**config.mk**
```make
export PLATFORM = ihp-sg13g2
export DESIGN_NAME = load_store_unit
export DESIGN_NICKNAME = d
export VERILOG_FILES = /design/src/rtl/load_store_unit_pkg.sv /design/src/rtl/load_store_unit_load_align.sv /design/src/rtl/load_store_unit.sv
export SDC_FILE = /design/constraint.sdc
export NUM_CORES = 1
export LEC_CHECK = 0
export BUFFER_PORTS_ARGS = -buffer_cell sg13g2_buf_2
export CAP_MARGIN = 5
export CORE_MARGIN = 17
export CORE_UTILIZATION = 30
export CTS_CLUSTER_DIAMETER = 120
export CTS_CLUSTER_SIZE = 5
export DETAILED_ROUTE_END_ITERATION = 6
export PLACE_DENSITY = 0.51
export RECOVER_POWER = 50
export SETUP_SLACK_MARGIN = 0.05
export SLEW_MARGIN = 5
export SYNTH_ARGS = -nofsm -noshare
export SYNTH_HDL_FRONTEND = slang
export SYNTH_SLANG_ARGS = --single-unit
```
**constraint.sdc**
```tcl
create_clock -name clk -period 3.5 [get_ports clk]
set_input_delay 0.35 -clock clk [delete_from_list [all_inputs] [get_ports clk]]
set_output_delay 0.35 -clock clk [all_outputs]
set_load 0.1 [all_outputs]
```
**src/rtl/load_store_unit_pkg.sv**
```systemverilog
// load_store_unit_pkg: shared widths, funct3 encodings and the LSU state type
// for the MEM-stage load/store unit.
package load_store_unit_pkg;

  localparam int DATA_WIDTH = 32;
  localparam int BE_WIDTH   = DATA_WIDTH / 8;

  localparam logic [2:0] FUNCT3_LB  = 3'b000;
  localparam logic [2:0] FUNCT3_LH  = 3'b001;
  localparam logic [2:0] FUNCT3_LW  = 3'b010;
  localparam logic [2:0] FUNCT3_LBU = 3'b100;
  localparam logic [2:0] FUNCT3_LHU = 3'b101;
  localparam logic [2:0] FUNCT3_SB  = 3'b000;
  localparam logic [2:0] FUNCT3_SH  = 3'b001;
  localparam logic [2:0] FUNCT3_SW  = 3'b010;

  typedef enum logic [2:0] {
    ST_IDLE = 3'd0,
    ST_REQ0 = 3'd1,
    ST_RSP0 = 3'd2,
    ST_REQ1 = 3'd3,
    ST_RSP1 = 3'd4,
    ST_DONE = 3'd5
  } lsu_state_t;

  // Byte-enable pattern of an access before lane shifting. An all-zero
  // result marks an undefined funct3 encoding.
  function automatic logic [BE_WIDTH-1:0] access_mask(input logic isStore,
                                                      input logic [2:0] funct3);
    logic [BE_WIDTH-1:0] mask;
    mask = '0;
    if (isStore) begin
      case (funct3)
        FUNCT3_SB: mask = 4'b0001;
        FUNCT3_SH: mask = 4'b0011;
        FUNCT3_SW: mask = 4'b1111;
        default:   mask = '0;
      endcase
    end else begin
      case (funct3)
        FUNCT3_LB, FUNCT3_LBU: mask = 4'b0001;
        FUNCT3_LH, FUNCT3_LHU: mask = 4'b0011;
        FUNCT3_LW:             mask = 4'b1111;
        default:               mask = '0;
      endcase
    end
    return mask;
  endfunction

endpackage

```
**src/rtl/load_store_unit_load_align.sv**
```systemverilog
// lsu_load_align: purely combinational load formatter. Takes the two bus
// words of an access, the byte offset and funct3, and returns the sized,
// sign- or zero-extended load result.
module lsu_load_align
  import load_store_unit_pkg::*;
(
  input  logic [DATA_WIDTH-1:0] i_word0,
  input  logic [DATA_WIDTH-1:0] i_word1,
  input  logic [1:0]            i_off,
  input  logic [2:0]            i_funct3,
  output logic [DATA_WIDTH-1:0] o_data
);

  logic [DATA_WIDTH-1:0] w_shifted;

  // Slide the word pair right so the addressed byte lands at bit 0.
  always_comb begin
    w_shifted = DATA_WIDTH'({i_word1, i_word0} >> {i_off, 3'b000});
  end

  // Trim to the access size and extend; undefined encodings read as zero.
  always_comb begin
    o_data = '0;
    case (i_funct3)
      FUNCT3_LB:  o_data = {{24{w_shifted[7]}}, w_shifted[7:0]};
      FUNCT3_LH:  o_data = {{16{w_shifted[15]}}, w_shifted[15:0]};
      FUNCT3_LW:  o_data = w_shifted;
      FUNCT3_LBU: o_data = {24'b0, w_shifted[7:0]};
      FUNCT3_LHU: o_data = {16'b0, w_shifted[15:0]};
      default:    o_data = '0;
    endcase
  end

endmodule

```
**src/rtl/load_store_unit.sv**
```systemverilog
// load_store_unit: MEM-stage data-bus initiator. Converts load/store controls
// into a single outstanding req/gnt/rvalid transaction, builds byte enables and
// lane-rotated store data, and formats load results. The pipeline is stalled
// until the access reaches DONE.
// Build option: define LSU_MISALIGN_SPLIT_EN to split word-crossing accesses
// into two bus transactions; without it such accesses are rejected through
// misalign_o without touching the bus.
module load_store_unit
  import load_store_unit_pkg::*;
(
  input  logic                  clk,
  input  logic                  rst,
  input  logic                  MEM_MemRead_en,
  input  logic                  MEM_MemWrite_en,
  input  logic [2:0]            MEM_funct3_i,
  input  logic [DATA_WIDTH-1:0] MEM_addr_i,
  input  logic [DATA_WIDTH-1:0] MEM_wr_data_i,
  output logic                  stall_o,
  output logic                  ld_valid_o,
  output logic [DATA_WIDTH-1:0] ld_data_o,
  output logic                  misalign_o,
  output logic                  bus_req_o,
  output logic                  bus_we_o,
  output logic [DATA_WIDTH-1:0] bus_addr_o,
  output logic [BE_WIDTH-1:0]   bus_be_o,
  output logic [DATA_WIDTH-1:0] bus_wdata_o,
  input  logic                  bus_gnt_i,
  input  logic                  bus_rvalid_i,
  input  logic [DATA_WIDTH-1:0] bus_rdata_i
);

`ifdef LSU_MISALIGN_SPLIT_EN
  localparam logic SPLIT_EN = 1'b1;
`else
  localparam logic SPLIT_EN = 1'b0;
`endif

  lsu_state_t r_state;
  lsu_state_t w_next;

  logic                  w_access;
  logic                  w_isStore;
  logic                  w_isLoad;
  logic [1:0]            w_off;
  logic [BE_WIDTH-1:0]   w_mask;
  logic                  w_defined;
  logic                  w_crosses;
  logic                  w_split;
  logic                  w_reject;
  logic [2*BE_WIDTH-1:0] w_beShifted;
  logic [DATA_WIDTH-1:0] w_wordAddr0;
  logic [DATA_WIDTH-1:0] w_wordAddr1;
  logic [DATA_WIDTH-1:0] w_wdataRot;
  logic [DATA_WIDTH-1:0] w_alignWord0;
  logic [DATA_WIDTH-1:0] w_alignWord1;
  logic [DATA_WIDTH-1:0] w_loadResult;

  logic                  r_busReq;
  logic                  r_busWe;
  logic [DATA_WIDTH-1:0] r_busAddr;
  logic [BE_WIDTH-1:0]   r_busBe;
  logic [DATA_WIDTH-1:0] r_busWdata;
  logic [DATA_WIDTH-1:0] r_word0;
  logic                  r_ldValid;
  logic [DATA_WIDTH-1:0] r_ldData;
  logic                  r_misalign;

  // Decode the MEM-stage request: kind, size, lane offset and whether it
  // spills into the next word. Both enables together count as a store.
  always_comb begin
    w_access    = MEM_MemRead_en | MEM_MemWrite_en;
    w_isStore   = MEM_MemWrite_en;
    w_isLoad    = MEM_MemRead_en & ~MEM_MemWrite_en;
    w_off       = MEM_addr_i[1:0];
    w_mask      = access_mask(w_isStore, MEM_funct3_i);
    w_defined   = |w_mask;
    w_crosses   = ((w_mask == 4'b0011) && (w_off == 2'd3)) ||
                  ((w_mask == 4'b1111) && (w_off != 2'd0));
    w_split     = w_crosses & SPLIT_EN;
    w_reject    = w_crosses & ~SPLIT_EN;
    w_beShifted = {4'b0000, w_mask} << w_off;
    w_wordAddr0 = {MEM_addr_i[DATA_WIDTH-1:2], 2'b00};
    w_wordAddr1 = w_wordAddr0 + 32'd4;
  end

  // Rotate store data left by the byte offset so each byte sits on its lane;
  // bytes that wrap around belong to the second word of a split store.
  always_comb begin
    w_wdataRot = MEM_wr_data_i;
    case (w_off)
      2'd0: w_wdataRot = MEM_wr_data_i;
      2'd1: w_wdataRot = {MEM_wr_data_i[23:0], MEM_wr_data_i[31:24]};
      2'd2: w_wdataRot = {MEM_wr_data_i[15:0], MEM_wr_data_i[31:16]};
      2'd3: w_wdataRot = {MEM_wr_data_i[7:0],  MEM_wr_data_i[31:8]};
      default: w_wdataRot = MEM_wr_data_i;
    endcase
  end

  // Feed the aligner with the word arriving this cycle, falling back to the
  // captured first word once the second response is in flight.
  always_comb begin
    w_alignWord0 = (r_state == ST_RSP0) ? bus_rdata_i : r_word0;
    w_alignWord1 = (r_state == ST_RSP1) ? bus_rdata_i : '0;
  end

  lsu_load_align u_load_align (
    .i_word0  (w_alignWord0),
    .i_word1  (w_alignWord1),
    .i_off    (w_off),
    .i_funct3 (MEM_funct3_i),
    .o_data   (w_loadResult)
  );

  // Next-state logic and the combinational pipeline stall.
  always_comb begin
    w_next  = r_state;
    stall_o = 1'b0;
    case (r_state)
      ST_IDLE: begin
        if (w_access) begin
          stall_o = 1'b1;
          if (!w_defined || w_reject) w_next = ST_DONE;
          else                        w_next = ST_REQ0;
        end
      end
      ST_REQ0: begin
        stall_o = 1'b1;
        if (bus_gnt_i) begin
          if (w_isStore) w_next = w_split ? ST_REQ1 : ST_DONE;
          else           w_next = ST_RSP0;
        end
      end
      ST_RSP0: begin
        stall_o = 1'b1;
        if (bus_rvalid_i) w_next = w_split ? ST_REQ1 : ST_DONE;
      end
      ST_REQ1: begin
        stall_o = 1'b1;
        if (bus_gnt_i) w_next = w_isStore ? ST_DONE : ST_RSP1;
      end
      ST_RSP1: begin
        stall_o = 1'b1;
        if (bus_rvalid_i) w_next = ST_DONE;
      end
      ST_DONE: begin
        w_next = ST_IDLE;
      end
      default: begin
        w_next = ST_IDLE;
      end
    endcase
  end

  // State register; reset abandons any transaction in flight.
  always_ff @(posedge clk) begin
    if (rst) r_state <= ST_IDLE;
    else     r_state <= w_next;
  end

  // Bus request fields are loaded when a request phase starts and held
  // untouched until the grant arrives.
  always_ff @(posedge clk) begin
    if (rst) begin
      r_busReq   <= 1'b0;
      r_busWe    <= 1'b0;
      r_busAddr  <= '0;
      r_busBe    <= '0;
      r_busWdata <= '0;
    end else begin
      r_busReq <= (w_next == ST_REQ0) || (w_next == ST_REQ1);
      if ((r_state == ST_IDLE) && (w_next == ST_REQ0)) begin
        r_busWe    <= w_isStore;
        r_busAddr  <= w_wordAddr0;
        r_busBe    <= w_isStore ? w_beShifted[BE_WIDTH-1:0] : '1;
        r_busWdata <= w_isStore ? w_wdataRot : '0;
      end else if ((w_next == ST_REQ1) && (r_state != ST_REQ1)) begin
        r_busAddr <= w_wordAddr1;
        r_busBe   <= w_isStore ? w_beShifted[2*BE_WIDTH-1:BE_WIDTH] : '1;
      end
    end
  end

  // Capture the first read word and register the completion pulses and load
  // result as the access enters DONE. An undefined load completes with zero.
  always_ff @(posedge clk) begin
    if (rst) begin
      r_word0    <= '0;
      r_ldValid  <= 1'b0;
      r_ldData   <= '0;
      r_misalign <= 1'b0;
    end else begin
      r_ldValid  <= 1'b0;
      r_misalign <= 1'b0;
      if ((r_state == ST_RSP0) && bus_rvalid_i) r_word0 <= bus_rdata_i;
      if ((w_next == ST_DONE) && (r_state != ST_DONE)) begin
        r_misalign <= (r_state == ST_IDLE) & w_reject;
        r_ldValid  <= w_isLoad & ~w_reject;
        if (w_isLoad) r_ldData <= (w_defined && !w_reject) ? w_loadResult : '0;
      end
    end
  end

  assign bus_req_o   = r_busReq;
  assign bus_we_o    = r_busWe;
  assign bus_addr_o  = r_busAddr;
  assign bus_be_o    = r_busBe;
  assign bus_wdata_o = r_busWdata;
  assign ld_valid_o  = r_ldValid;
  assign ld_data_o   = r_ldData;
  assign misalign_o  = r_misalign;

endmodule

```
# Word level (Yosys, flattened, before mapping)
# Cells that the tools add are included.
# totals
regBits	139
input_bits	105
output_inout_bits	105
word_cells	89
# classes
n_addsub	1
n_eq_ne	18
n_shift	2
mux	25
bitwise	7
n_reduce_logical	25
# op_table
operator	count
32-bit two-way mux	6
32-bit case mux with 5 select lines	1
32-bit case mux with 4 select lines	1
64-bit by 5-bit right shift with 32-bit output	1
32-bit by 3-bit adder with 32-bit output (second input constant)	1
4-bit case mux with 3 select lines	2
4-bit two-way mux	5
3-bit two-way mux	6
3-bit by 2-bit == test with 1-bit output (second input constant)	4
3-bit == test (second input constant)	4
3-bit case mux with 4 select lines	1
2-bit OR reduction	5
3-bit by 1-bit == test with 1-bit output (second input constant)	3
4-bit OR reduction	2
4-bit by 2-bit left shift with 8-bit output	1
1-bit logical AND	7
3-bit logical NOT	2
2-bit == test (second input constant)	2
4-bit by 2-bit == test with 1-bit output (second input constant)	1
4-bit == test (second input constant)	1
2-bit nonzero test	2
1-bit bitwise AND	3
1-bit logical OR	3
3-bit by 2-bit inequality test with 1-bit output (second input constant)	1
other kinds (9)	13

# Logic depth before layout (Yosys ltp)
# Gate-level depths: netlist of run 1.
# logic_depth
depth_word	15
ltp_mapped	11
ltp_nobuf	6

# Cells and area by module
# Synthesis of run 1 repeated with hierarchy kept, for this count alone.
# unflattened
cells_unflattened	911
area_unflattened_um2	16090.0
# modules_own_cells
module	instances	cells_per_inst	area_each_um2	seq_area_each_um2
load_store_unit	1	807	13874.6	6711.5
lsu_load_align	1	104	2215.4	0.0

# Least setup slack after synthesis of run 1
# OpenSTA, ideal clock, no wires.
# synth_timing
path_type	input -> output
start	in MEM_MemWrite_en
end	out stall_o
arrival_ns	1.170
required_time_ns	3.150
slack_ns	1.980
stages	5
n_path_buf	2
cell_sequence	buf_2 buf_2 nor2_1 nand2b_1 o21ai_1
# synth_via
elab_chain_len	3
# synth_rtl
element	line	text
from (decl)	load_store_unit.sv:14	input logic MEM_MemWrite_en,
1-bit bitwise OR	load_store_unit.sv:71	w_access = MEM_MemRead_en | MEM_MemWrite_en;
1-bit two-way mux	load_store_unit.sv:120	if (w_access) begin
1-bit case mux with 2 select lines	load_store_unit.sv:118	case (r_state)
to (decl)	load_store_unit.sv:18	output logic stall_o,
# No other way between the ends.

# Final worst setup path of run 1
# layout_timing
start	reg r_state[1]
end	reg r_ldData[10], in the netlist ld_data_o[10]
# layout_via
elab_chain_len	6
word_cells_on_any_way	20
classes_between	eq/ne (6); shift (1); mux (9); reduce/logical (4)
# layout_rtl
element	line	text
from (decl)	load_store_unit.sv:38	lsu_state_t r_state;
from (signal assigned)	load_store_unit.sv:157	else r_state <= w_next;
branches (longest 6 deep; another with 64-bit by 5-bit right shift with 32-bit output)	n/a	
to (signal assigned)	load_store_unit.sv:198	if (w_isLoad) r_ldData <= (w_defined && !w_reject) ? w_loadResult : '0;
to (decl)	load_store_unit.sv:65	logic [DATA_WIDTH-1:0] r_ldData;
# Several ways; the timed one is not identified.
# A chain may end at the register's enable or synchronous reset.

==> results of run 1 <==
power by group:
part           switching [W]  internal [W]
combinational       0.000583      0.000222
clock               0.000613       0.00136
sequential         0.0000298       0.00223
total                0.00123       0.00382
cells in the final DEF, fill, tap and decap left out:
| cell type | n |
|---|---|
| a21o_1 | 8 |
| a21oi_1 | 135 |
| a221oi_1 | 10 |
| a22oi_1 | 3 |
| and2_1 | 21 |
| and3_1 | 1 |
| and4_1 | 1 |
| buf_1 | 211 |
| buf_16 | 16 |
| buf_2 | 104 |
| buf_8 | 33 |
| dfrbpq_1 | 137 |
| inv_1 | 18 |
| mux2_1 | 81 |
| mux2_2 | 1 |
| mux4_1 | 22 |
| nand2_1 | 183 |
| nand2b_1 | 38 |
| nand2b_2 | 1 |
| nand3_1 | 63 |
| nand3b_1 | 3 |
| nand4_1 | 3 |
| nor2_1 | 34 |
| nor2_2 | 2 |
| nor2b_1 | 31 |
| nor3_1 | 18 |
| nor3_2 | 1 |
| nor4_1 | 12 |
| o21ai_1 | 42 |
| or2_1 | 2 |
| or3_1 | 2 |
| or4_1 | 1 |
| tiehi | 137 |
| tielo | 2 |
| xor2_1 | 1 |
metal layers:
layer | part of all wire | routed length, microns | vias to the layer above | track usage
Metal3 | 0.48 | 19800 | 118 | 0.137
Metal4 | 0.019 | 776 | 0 | 0.000378
Metal2 | 0.50 | 20600 | 3687 | 0.182
Metal1 | - | - | 4140 | -
Metal5 | 0 | 0 | - | 0
critical path, stage by stage (launching register included):
cell and delay [ns]:
dfrbpq_1 0.26, nand2b_1 0.13, nor2_1 0.30, buf_1 0.36, buf_1 0.38, mux4_1 0.33, a221oi_1 0.24, o21ai_1 0.09
final cells by class:
type                    count  area, sq um  area share
repair buffers            315         2470       0.127
tie cells                 139         1010      0.0518
flip-flops and latches    137         6710       0.344
multi-input cells         720         7690       0.395
inverters                   9         49.0     0.00251
clock inverters             9         49.0     0.00251
clock buffers              49         1500      0.0772
through the flow:
stage | instances | power [W] | hold slack, ns | util
4_1_cts | 1378 | 0.00510 | 0.111 | 0.389
6_report | 1378 | 0.00505 | 0.146 | 0.385
5_1_grt | 1378 | 0.00524 | 0.108 | 0.385
3_3_place_gp | 1320 | 0.00311 | 0.286 | 0.358
2_1_floorplan | 1098 | 0.00293 | 0.277 | -
3_5_place_dp | 1320 | 0.00311 | 0.286 | 0.358
worst paths after layout:
check                  startpoint  depth (start not counted)               to
setup / recovery       r_state[1]                          7    ld_data_o[10]
hold / removal      MEM_addr_i[9]                          3    bus_addr_o[9]
setup reg to reg       r_state[1]                          7    ld_data_o[10]
hold reg to reg   bus_wdata_o[28]                          2  bus_wdata_o[28]
state kept, by name, summed over array words and instances, names as in the netlist:
signal       count
bus_be_o         4
bus_req_o        1
r_word0         32
bus_wdata_o     32
ld_data_o       32
ld_valid_o       1
bus_we_o         1
bus_addr_o      30
r_state          3
misalign_o       1
kinds of logic (layout without fill, tap and decap cells):
| kind of cell | Yosys count | in the layout | synth area share |
|---|---|---|---|
| muxes | 104 | 104 | 0.150 |
| buffers and inverters | 102 | 382 | 0.0707 |
| other | 2 | 139 | 0.000935 |
| DFF | 137 | 137 | 0.432 |
| xor gates and xnor gates | 1 | 1 | 0.000935 |
| AOI/OAI and AO/OA | 198 | 198 | 0.121 |
| and+or+nand+nor | 417 | 417 | 0.224 |
==> summary.md, run 1 <==
| Metric | Value |
|---|---|
| Unique cell type count in the Yosys netlist | `36` |
| Mean Syn Cell Area | `16.2 sq um` |
| Share of cells above drive strength 1 | `0.115` |
| Vias in the first global route | `8534` |
| Ys Warns | `1` |
| Slew Viols, Final | `0` |
| CTS tree | `done` |
| Max-fanout violation count | `1` |
| Cell taking the most area after synthesis | `dfrbpq_1` |
| Final HPWL DP | `roughly 34000 microns` |
| DRT antenna net count | `0` |
| Hold Crit Class | `input pin to flop` |
| CTS Hold Buffers Added | `0` |
| Max Cap Viol | `0` |
| Die Ht | `~260 microns` |
| Leakage | `around 2000 nW` |
| Synth top area cells | `dfrbpq_1 (43%), mux2_1 (9.5%), nand2_1 (8.6%)` |
| Nets@finish | `1476` |
| CP startpoint kind | `flop` |
| H-Tree Depth | `5` |
| Path type of the worst setup path | `flop to flop` |
| Worst-path clk slew | `0.03 ns` |
| Flop-to-flop setup slack | `around 1.3 ns` |
| Design area | `19500 sq um` |
| Row cnt | `just under 60` |
| Post-CTS setup buffers | `0` |
| Slew @ Worst Pin | `0.462 ns` |
| Pwr/cell area | `259 nW/um^2` |
| Setup TNS Final | `0 ns` |
| Max Fclk | `0.451 GHz` |
| Post-synthesis register bit count | `~140` |
| Cell Area, Synth | `15500 sq um` |
| Grt total ovfl | `0` |
| Top Ports | `210` |
| Hold Violations, Final | `0` |
| Post-cts repair resize count | `0` |
| Maximum VDD drop | `3.86 mV` |
| Post-synth top area share | `0.432` |
| Via count | `7945` |
| Req. time, crit path | `approximately 3.7 ns` |
| Finish-stage setup viols | `0` |
| Failing checks | `fanout limit` |
| Wire per inst | `29.9 microns` |
| Later-pin clock latency in the skew report | `0.37 ns` |
| GRT Total Usage | `0.0789` |
| Pre-CTS setup slack | `1.23 ns` |
| Well tap count | `0` |
| CTS buffer count | `49` |
| Count leader, synth | `nand2_1` |
| Top fanout value on the critical path | `8` |
| DRC | `0` |
| Initial antenna violation count | `0` |
| Dominant synthesized flop cell | `dfrbpq_1` |
| Die area | `68400 sq um` |
| Buffer depth of the longest clock path | `3` |
| CTS Root Cell | `buf_8` |
| Final worst-path cycle share | `0.634` |
| Antenna diode count | `0` |
| Nature of the critical path endpoint | `flop` |
| RSZ-0062 raised after global routing | `false` |
| Worst setup margin | `1.28 ns` |
| Core box area | `about 51000 sq um` |
| Placement Cell Area | `18100 sq um` |
| Syn Inst Count | `961` |
| Drt pass-1 iters | `5` |
| Largest net degree at the start of global routing | `17` |
| Routability cong. | `0.502` |
| Starting density of the core | `0.307` |
| Via density | `5.77` |
| Fillers | `between 3000 and 4000` |
| Sink Count | `137` |
| Most frequent cells after synthesis | `nand2_1 (183), dfrbpq_1 (137), a21oi_1 (135), mux2_1 (81), nand3_1 (63)` |
| First-pass GRT wire length | `61500 microns` |
| Area Overhead vs Synth | `25.6%` |
| Total Wirelength | `41100 microns` |
| Clk_skew | `0.00901 ns` |
| Fin crit period | `2.22 ns` |
| Initial drt markers | `349` |
| Worst rel slew slack | `0.816` |
| Sequential-to-total area share from yosys stat | `0.432` |
| Status | `complete, but fails checks` |
| Die Width | `roughly 260 microns` |
| Port Buffers | `207` |
| WP data arrival | `2.46 ns` |
Power figures use the tool's default switching activity.
==> run 2: changes to the inputs <==
- PLACE_DENSITY: 0.51 -> 0.53
- clock period: 3.5 -> 1.86 ns (I/O delays scaled with it)
==> run 2 against run 1 <==
Against the previous run: the run still ends with fanout limit unresolved; sequential power is 88% higher; die area stayed put; routed wire length barely moved; register-to-register slack lost 1.1 ns; combinational power grew 99%; final cell count increased by 4.1%; utilization increased by 1.6 points; fmax is 32% higher; clock skew down 0.0011 ns; clock power increased by 86%; first-iteration DRC count is 20% higher; sequential share of layout area shrank 1.4 points.
==> summary.md, run 2 (synthesis results as in run 1) <==
| Metric | Value |
|---|---|
| Final HPWL DP | `33500 microns (was 33600 microns)` |
| Slew Viols, Final | `0 (unchanged)` |
| DRC | `0 (unchanged)` |
| Vias in the first global route | `8525 (was 8534)` |
| Maximum VDD drop | `9.35 mV (was 3.86 mV)` |
| Total Wirelength | `41200 microns (was 41100 microns)` |
| Die Ht | `261 microns (unchanged)` |
| Port Buffers | `207 (unchanged)` |
| Initial antenna violation count | `0 (unchanged)` |
| Largest net degree at the start of global routing | `17 (unchanged)` |
| Max-fanout violation count | `1 (unchanged)` |
| Drt pass-1 iters | `4 (was 5)` |
| Nets@finish | `1532 (was 1476)` |
| Well tap count | `0 (unchanged)` |
| RSZ-0062 raised after global routing | `true (was false)` |
| Area of the multi-input gates | `7700 sq um (was 7690 sq um)` |
| Grt total ovfl | `0 (unchanged)` |
| Most common cell after layout, fill and taps aside | `buf_1 (unchanged)` |
| Metal3 Use GR | `0.130 (was 0.137)` |
| CP startpoint kind | `flop (unchanged)` |
| Metal4 WL post-DR | `800 microns (was 776 microns)` |
| Failing checks | `fanout limit (unchanged)` |
| Starting density of the core | `0.307 (unchanged)` |
| Antenna diode count | `0 (unchanged)` |
| Area Overhead vs Synth | `30.8% (was 25.6%)` |
| Status | `complete, but fails checks (unchanged)` |
| Initial drt markers | `419 (was 349)` |
| Metal2 usage in global routing | `0.190 (was 0.182)` |
| Leakage | `1980 nW (was 2010 nW)` |
| Die Width | `261 microns (unchanged)` |
| Req. time, crit path | `2.09 ns (was 3.74 ns)` |
| Finish-stage setup viols | `0 (unchanged)` |
| Final worst-path cycle share | `0.904 (was 0.634)` |
| Metal4 usage | `0.000629 (was 0.000378)` |
| Fillers | `3279 (was 3357)` |
| CTS buffer count | `49 (unchanged)` |
| Worst-path clk slew | `0.02 ns (was 0.03 ns)` |
| Total power | `0.00955 W (was 0.00505 W)` |
| Max Cap Viol | `0 (unchanged)` |
| Via count | `8104 (was 7945)` |
| GRT Total Usage | `0.0785 (was 0.0789)` |
| Clk_skew | `0.00791 ns (was 0.00901 ns)` |
| Path type of the worst setup path | `flop to flop (unchanged)` |
| Hold Violations, Final | `0 (unchanged)` |
| Routability cong. | `0.508 (was 0.502)` |
| Busiest layer in global routing | `Metal2 (unchanged)` |
| Sink Count | `137 (unchanged)` |
| Nature of the critical path endpoint | `flop (unchanged)` |
| Max Fclk | `0.595 GHz (was 0.451 GHz)` |
| Pwr/cell area | `471 nW/um^2 (was 259 nW/um^2)` |
| Fin crit period | `1.68 ns (was 2.22 ns)` |
| Via density | `5.65 (was 5.77)` |
| Later-pin clock latency in the skew report | `0.37 ns (about the same)` |
| Most frequent cells in the layout | `buf_1 (205), nand2_1 (183), dfrbpq_1 (137), tiehi (137), a21oi_1 (135) (was buf_1 (211), nand2_1 (183), dfrbpq_1 (137), tiehi (137), a21oi_1 (135))` |
| Row cnt | `59 (unchanged)` |
| Die area | `68400 sq um (unchanged)` |
| Slew @ Worst Pin | `0.461 ns (was 0.462 ns)` |
| WL Metal2 | `21600 microns (was 20600 microns)` |
| Setup TNS Final | `0 ns (unchanged)` |
| Core box area | `50600 sq um (unchanged)` |
| Top Ports | `210 (unchanged)` |
| WP data arrival | `1.91 ns (was 2.46 ns)` |
| DRT antenna net count | `0 (unchanged)` |
| Worst rel slew slack | `0.816 (about the same)` |
| Hold Crit Class | `input pin to flop (unchanged)` |
| Top fanout value on the critical path | `8 (unchanged)` |
| CTS tree | `done (unchanged)` |
| First-pass GRT wire length | `61700 microns (was 61500 microns)` |
| Wire per inst | `28.7 microns (was 29.9 microns)` |
| CTS Root Cell | `buf_8 (unchanged)` |
| Share of cells above drive strength 1 | `0.130 (was 0.115)` |
| Sequential cell area | `6710 sq um (unchanged)` |
| DR WL Metal3 | `18700 microns (was 19800 microns)` |
| Buffer depth of the longest clock path | `3 (unchanged)` |
| H-Tree Depth | `5 (unchanged)` |
run 2: cell types whose count changed in the layout (fill, tap and decap cells not counted), sizes merged:
cell,previous run,this run
dlygate4sd3,0,34
buf,364,386
run 2: cell type report:
cell class | count | share of cell area
multi-input cells | 720 | 0.379
flip-flops and latches | 137 | 0.331
repair buffers | 371 | 0.162
clock buffers | 49 | 0.0741
tie cells | 139 | 0.0497
clock inverters | 9 | 0.00241
inverters | 9 | 0.00241
run 2: metal layers:
metal | vias to the layer above | share of wire
Metal5 | - | 0
Metal4 | 0 | 0.019
Metal3 | 135 | 0.46
Metal2 | 3709 | 0.53
Metal1 | 4260 | -
run 2: stage by stage:
| step | utilization | cells | area, sq um | setup WS (ns) | hold WS (ns) |
|---|---|---|---|---|---|
| 6_report | 0.401 | 1434 | 20300 | 0.179 | 0.0231 |
| 5_1_grt | 0.401 | 1434 | 20300 | 0.0165 | 0.00537 |
| 4_1_cts | 0.404 | 1430 | 20400 | 0.0915 | 0.00110 |
| 3_5_place_dp | 0.363 | 1340 | 18400 | 0.107 | 0.289 |
| 3_3_place_gp | 0.362 | 1339 | 18300 | 0.110 | 0.285 |
| 2_1_floorplan | - | 1098 | 16500 | 0.425 | 0.277 |
run 2: final timing paths:
kind                                    start               to  slack, ns  cells past startpoint
worst max register to register     r_state[0]  bus_wdata_o[29]       0.18                      9
worst min-delay path                      rst       r_state[0]       0.02                      2
worst min register to register  bus_addr_o[8]    bus_addr_o[8]       0.29                      2
worst max-delay path               r_state[0]  bus_wdata_o[29]       0.18                      9
run 2: critical path: stages (launching register included):
cell,delay [ns]
dfrbpq_1,0.27
mux2_2,0.23
a221oi_1,0.17
or2_1,0.15
and3_1,0.17
buf_2,0.14
buf_2,0.10
buf_2,0.11
nand3_1,0.11
a21oi_1,0.10
run 2: timing repair:
action,4_1_cts,5_1_grt
setup buffers,0,2
gates resized for setup,0,4
endpoints found under the hold margin,32,2
hold buffers,32,2
setup endpoints to repair,0,33
run 2: where the power goes:
part / internal, W / total [W] / switching (W)
Sequential: 0.00420 / 0.00426 / 0.0000569
Clock: 0.00256 / 0.00369 / 0.00113
Combinational: 0.000485 / 0.00160 / 0.00111
Total: 0.00725 / 0.00955 / 0.00230
==> run 3: changes to the inputs <==
- clock period: 1.86 -> 1.4 ns (I/O delays scaled with it)
==> run 3 against run 2 <==
Against the previous run: critical endpoint is now ld_data_o[10]; global-route usage grew 0.34 points; clock skew is 0.0012 ns lower; utilization increased by 6.6 points; power increased by 42%; via count up 6.0%; clock power increased by 34%; sequential power up 33%; highest routed layer unchanged; first-iteration DRC count shrank 8.4%; register-to-register slack got worse by 0.23 ns; the run ends with fanout limit, setup timing unresolved.
==> summary.md, run 3 (synthesis results as in run 1) <==
| Metric | Value |
|---|---|
| Status | `complete, but fails checks (unchanged)` |
| Failing checks | `fanout limit, setup timing (was fanout limit)` |
| Fin crit period | `1.45 ns (was 1.68 ns)` |
| Sink Count | `137 (unchanged)` |
| Well tap count | `0 (unchanged)` |
| CP startpoint kind | `flop (unchanged)` |
| Initial antenna violation count | `0 (unchanged)` |
| Later-pin clock latency in the skew report | `0.37 ns (about the same)` |
| Wire per inst | `28.2 microns (was 28.7 microns)` |
| Routability cong. | `0.497 (was 0.508)` |
| Nature of the critical path endpoint | `flop (unchanged)` |
| Grt total ovfl | `0 (unchanged)` |
| Most common cell after layout, fill and taps aside | `buf_1 (unchanged)` |
| CTS buffer count | `49 (unchanged)` |
| Fillers | `3053 (was 3279)` |
| Pre-CTS setup slack | `-0.166 ns (was 0.107 ns)` |
| Finish-stage setup viols | `42 (was 0)` |
| Initial drt markers | `384 (was 419)` |
| Clk_skew | `0.00669 ns (was 0.00791 ns)` |
| Max Cap Viol | `0 (unchanged)` |
| Design area | `23600 sq um (was 20300 sq um)` |
| Final worst-path cycle share | `1.04 (was 0.904)` |
| Most frequent cells in the layout | `buf_1 (194), buf_2 (169), tiehi (137) (was buf_1 (205), nand2_1 (183), dfrbpq_1 (137), tiehi (137), a21oi_1 (135))` |
| Path type of the worst setup path | `flop to flop (unchanged)` |
| Core box area | `50600 sq um (unchanged)` |
| Via count | `8590 (was 8104)` |
| Top fanout value on the critical path | `4 (was 8)` |
| Slew Viols, Final | `0 (unchanged)` |
| Total Wirelength | `43700 microns (was 41200 microns)` |
| Worst rel slew slack | `0.813 (was 0.816)` |
| First-pass GRT wire length | `64800 microns (was 61700 microns)` |
| Port Buffers | `207 (unchanged)` |
| Via density | `5.55 (was 5.65)` |
| Antenna diode count | `0 (unchanged)` |
| Largest net degree at the start of global routing | `17 (unchanged)` |
| Hold Violations, Final | `0 (unchanged)` |
| Max-fanout violation count | `1 (unchanged)` |
| CTS tree | `done (unchanged)` |
| Pwr/cell area | `576 nW/um^2 (was 471 nW/um^2)` |
| Share of cells above drive strength 1 | `0.299 (was 0.130)` |
| Area Overhead vs Synth | `52.3% (was 30.8%)` |
| Nets@finish | `1647 (was 1532)` |
| Die area | `68400 sq um (unchanged)` |
| Worst-path clk slew | `0.03 ns (was 0.02 ns)` |
| Top Ports | `210 (unchanged)` |
| Die Ht | `261 microns (unchanged)` |
| Leakage | `1860 nW (was 1980 nW)` |
| Die Width | `261 microns (unchanged)` |
| Row cnt | `59 (unchanged)` |
| Buffer depth of the longest clock path | `3 (unchanged)` |
| Final HPWL DP | `33600 microns (was 33500 microns)` |
| Maximum VDD drop | `21.9 mV (was 9.35 mV)` |
| WP data arrival | `1.69 ns (was 1.91 ns)` |
| H-Tree Depth | `5 (unchanged)` |
| Vias in the first global route | `9104 (was 8525)` |
| Placement Cell Area | `19200 sq um (was 18400 sq um)` |
| Total power | `0.0136 W (was 0.00955 W)` |
| CTS Root Cell | `buf_8 (unchanged)` |
| Worst setup margin | `-0.0522 ns (was 0.179 ns)` |
| Max Fclk | `0.689 GHz (was 0.595 GHz)` |
| DRC | `0 (unchanged)` |
| Starting density of the core | `0.307 (unchanged)` |
| Hold Crit Class | `input pin to flop (unchanged)` |
| RSZ-0062 raised after global routing | `true (unchanged)` |
| GRT Total Usage | `0.0820 (was 0.0785)` |
| Req. time, crit path | `1.63 ns (was 2.09 ns)` |
| Drt pass-1 iters | `4 (unchanged)` |
| Slew @ Worst Pin | `0.468 ns (was 0.461 ns)` |
| DRT antenna net count | `0 (unchanged)` |
## run 3: cell count changes in the layout (fill, tap and decap cells not counted), sizes merged
cell,previous run,this run
dlygate4sd3,34,62
buf,386,473
## run 3: layout make-up
class	count	area (sq um)	share of cell area
Inverter	9	50.8	0.00215
Clock inverter	9	49.0	0.00207
Tie cell	139	1010	0.0427
Sequential cell	137	6720	0.284
Multi-Input combinational cell	720	8520	0.361
Clock buffer	49	1500	0.0636
Timing Repair Buffer	486	5780	0.245
## run 3: per-stage QoR
step	TNS, ns	hold WS [ns]	std cells	utilization
final	-0.441	0.0187	1549	0.467
after global routing	-8.30	0.00741	1549	0.467
after floorplan	0	0.246	1098	-
after CTS	-0.866	0.00459	1541	0.452
after global placement	-6.65	0.283	1400	0.379
after detailed placement	-8.27	0.286	1400	0.379
## run 3: routing by layer
metal / wire length [microns] / global-route usage
Metal5: 0 / 0
Metal4: 961 / 0.000441
Metal3: 19800 / 0.135
Metal2: 23000 / 0.199
## run 3: final timing paths
| path | start | end | slack (ns) | depth (start not counted) |
|---|---|---|---|---|
| setup reg to reg | r_state[2] | ld_data_o[10] | -0.05 | 8 |
| setup / recovery | r_state[2] | ld_data_o[10] | -0.05 | 8 |
| hold reg to reg | bus_addr_o[27] | bus_addr_o[27] | 0.29 | 2 |
| hold / removal | rst | r_state[1] | 0.02 | 2 |
## run 3: critical path: stages (launching register included)
cell and delay, ns:
dfrbpq_1 0.18, nand2b_2 0.11, nor2_2 0.11, mux4_1 0.28
and2_2 0.12, buf_8 0.09, buf_8 0.08, a221oi_1 0.23
o21ai_1 0.11
## run 3: timing repair
action                                  in CTS  in global routing
pin swaps                                   81                 57
hold buffers                                62                  0
endpoints found under the hold margin       62                  0
setup buffers                               22                 12
resized for setup                          138                145
endpoints found under the setup margin     130                134
## run 3: power by group
part / internal, W / total [W] / switching, W
combinational: 0.00128 / 0.00299 / 0.00172
clock: 0.00340 / 0.00494 / 0.00154
sequential: 0.00559 / 0.00567 / 0.0000853
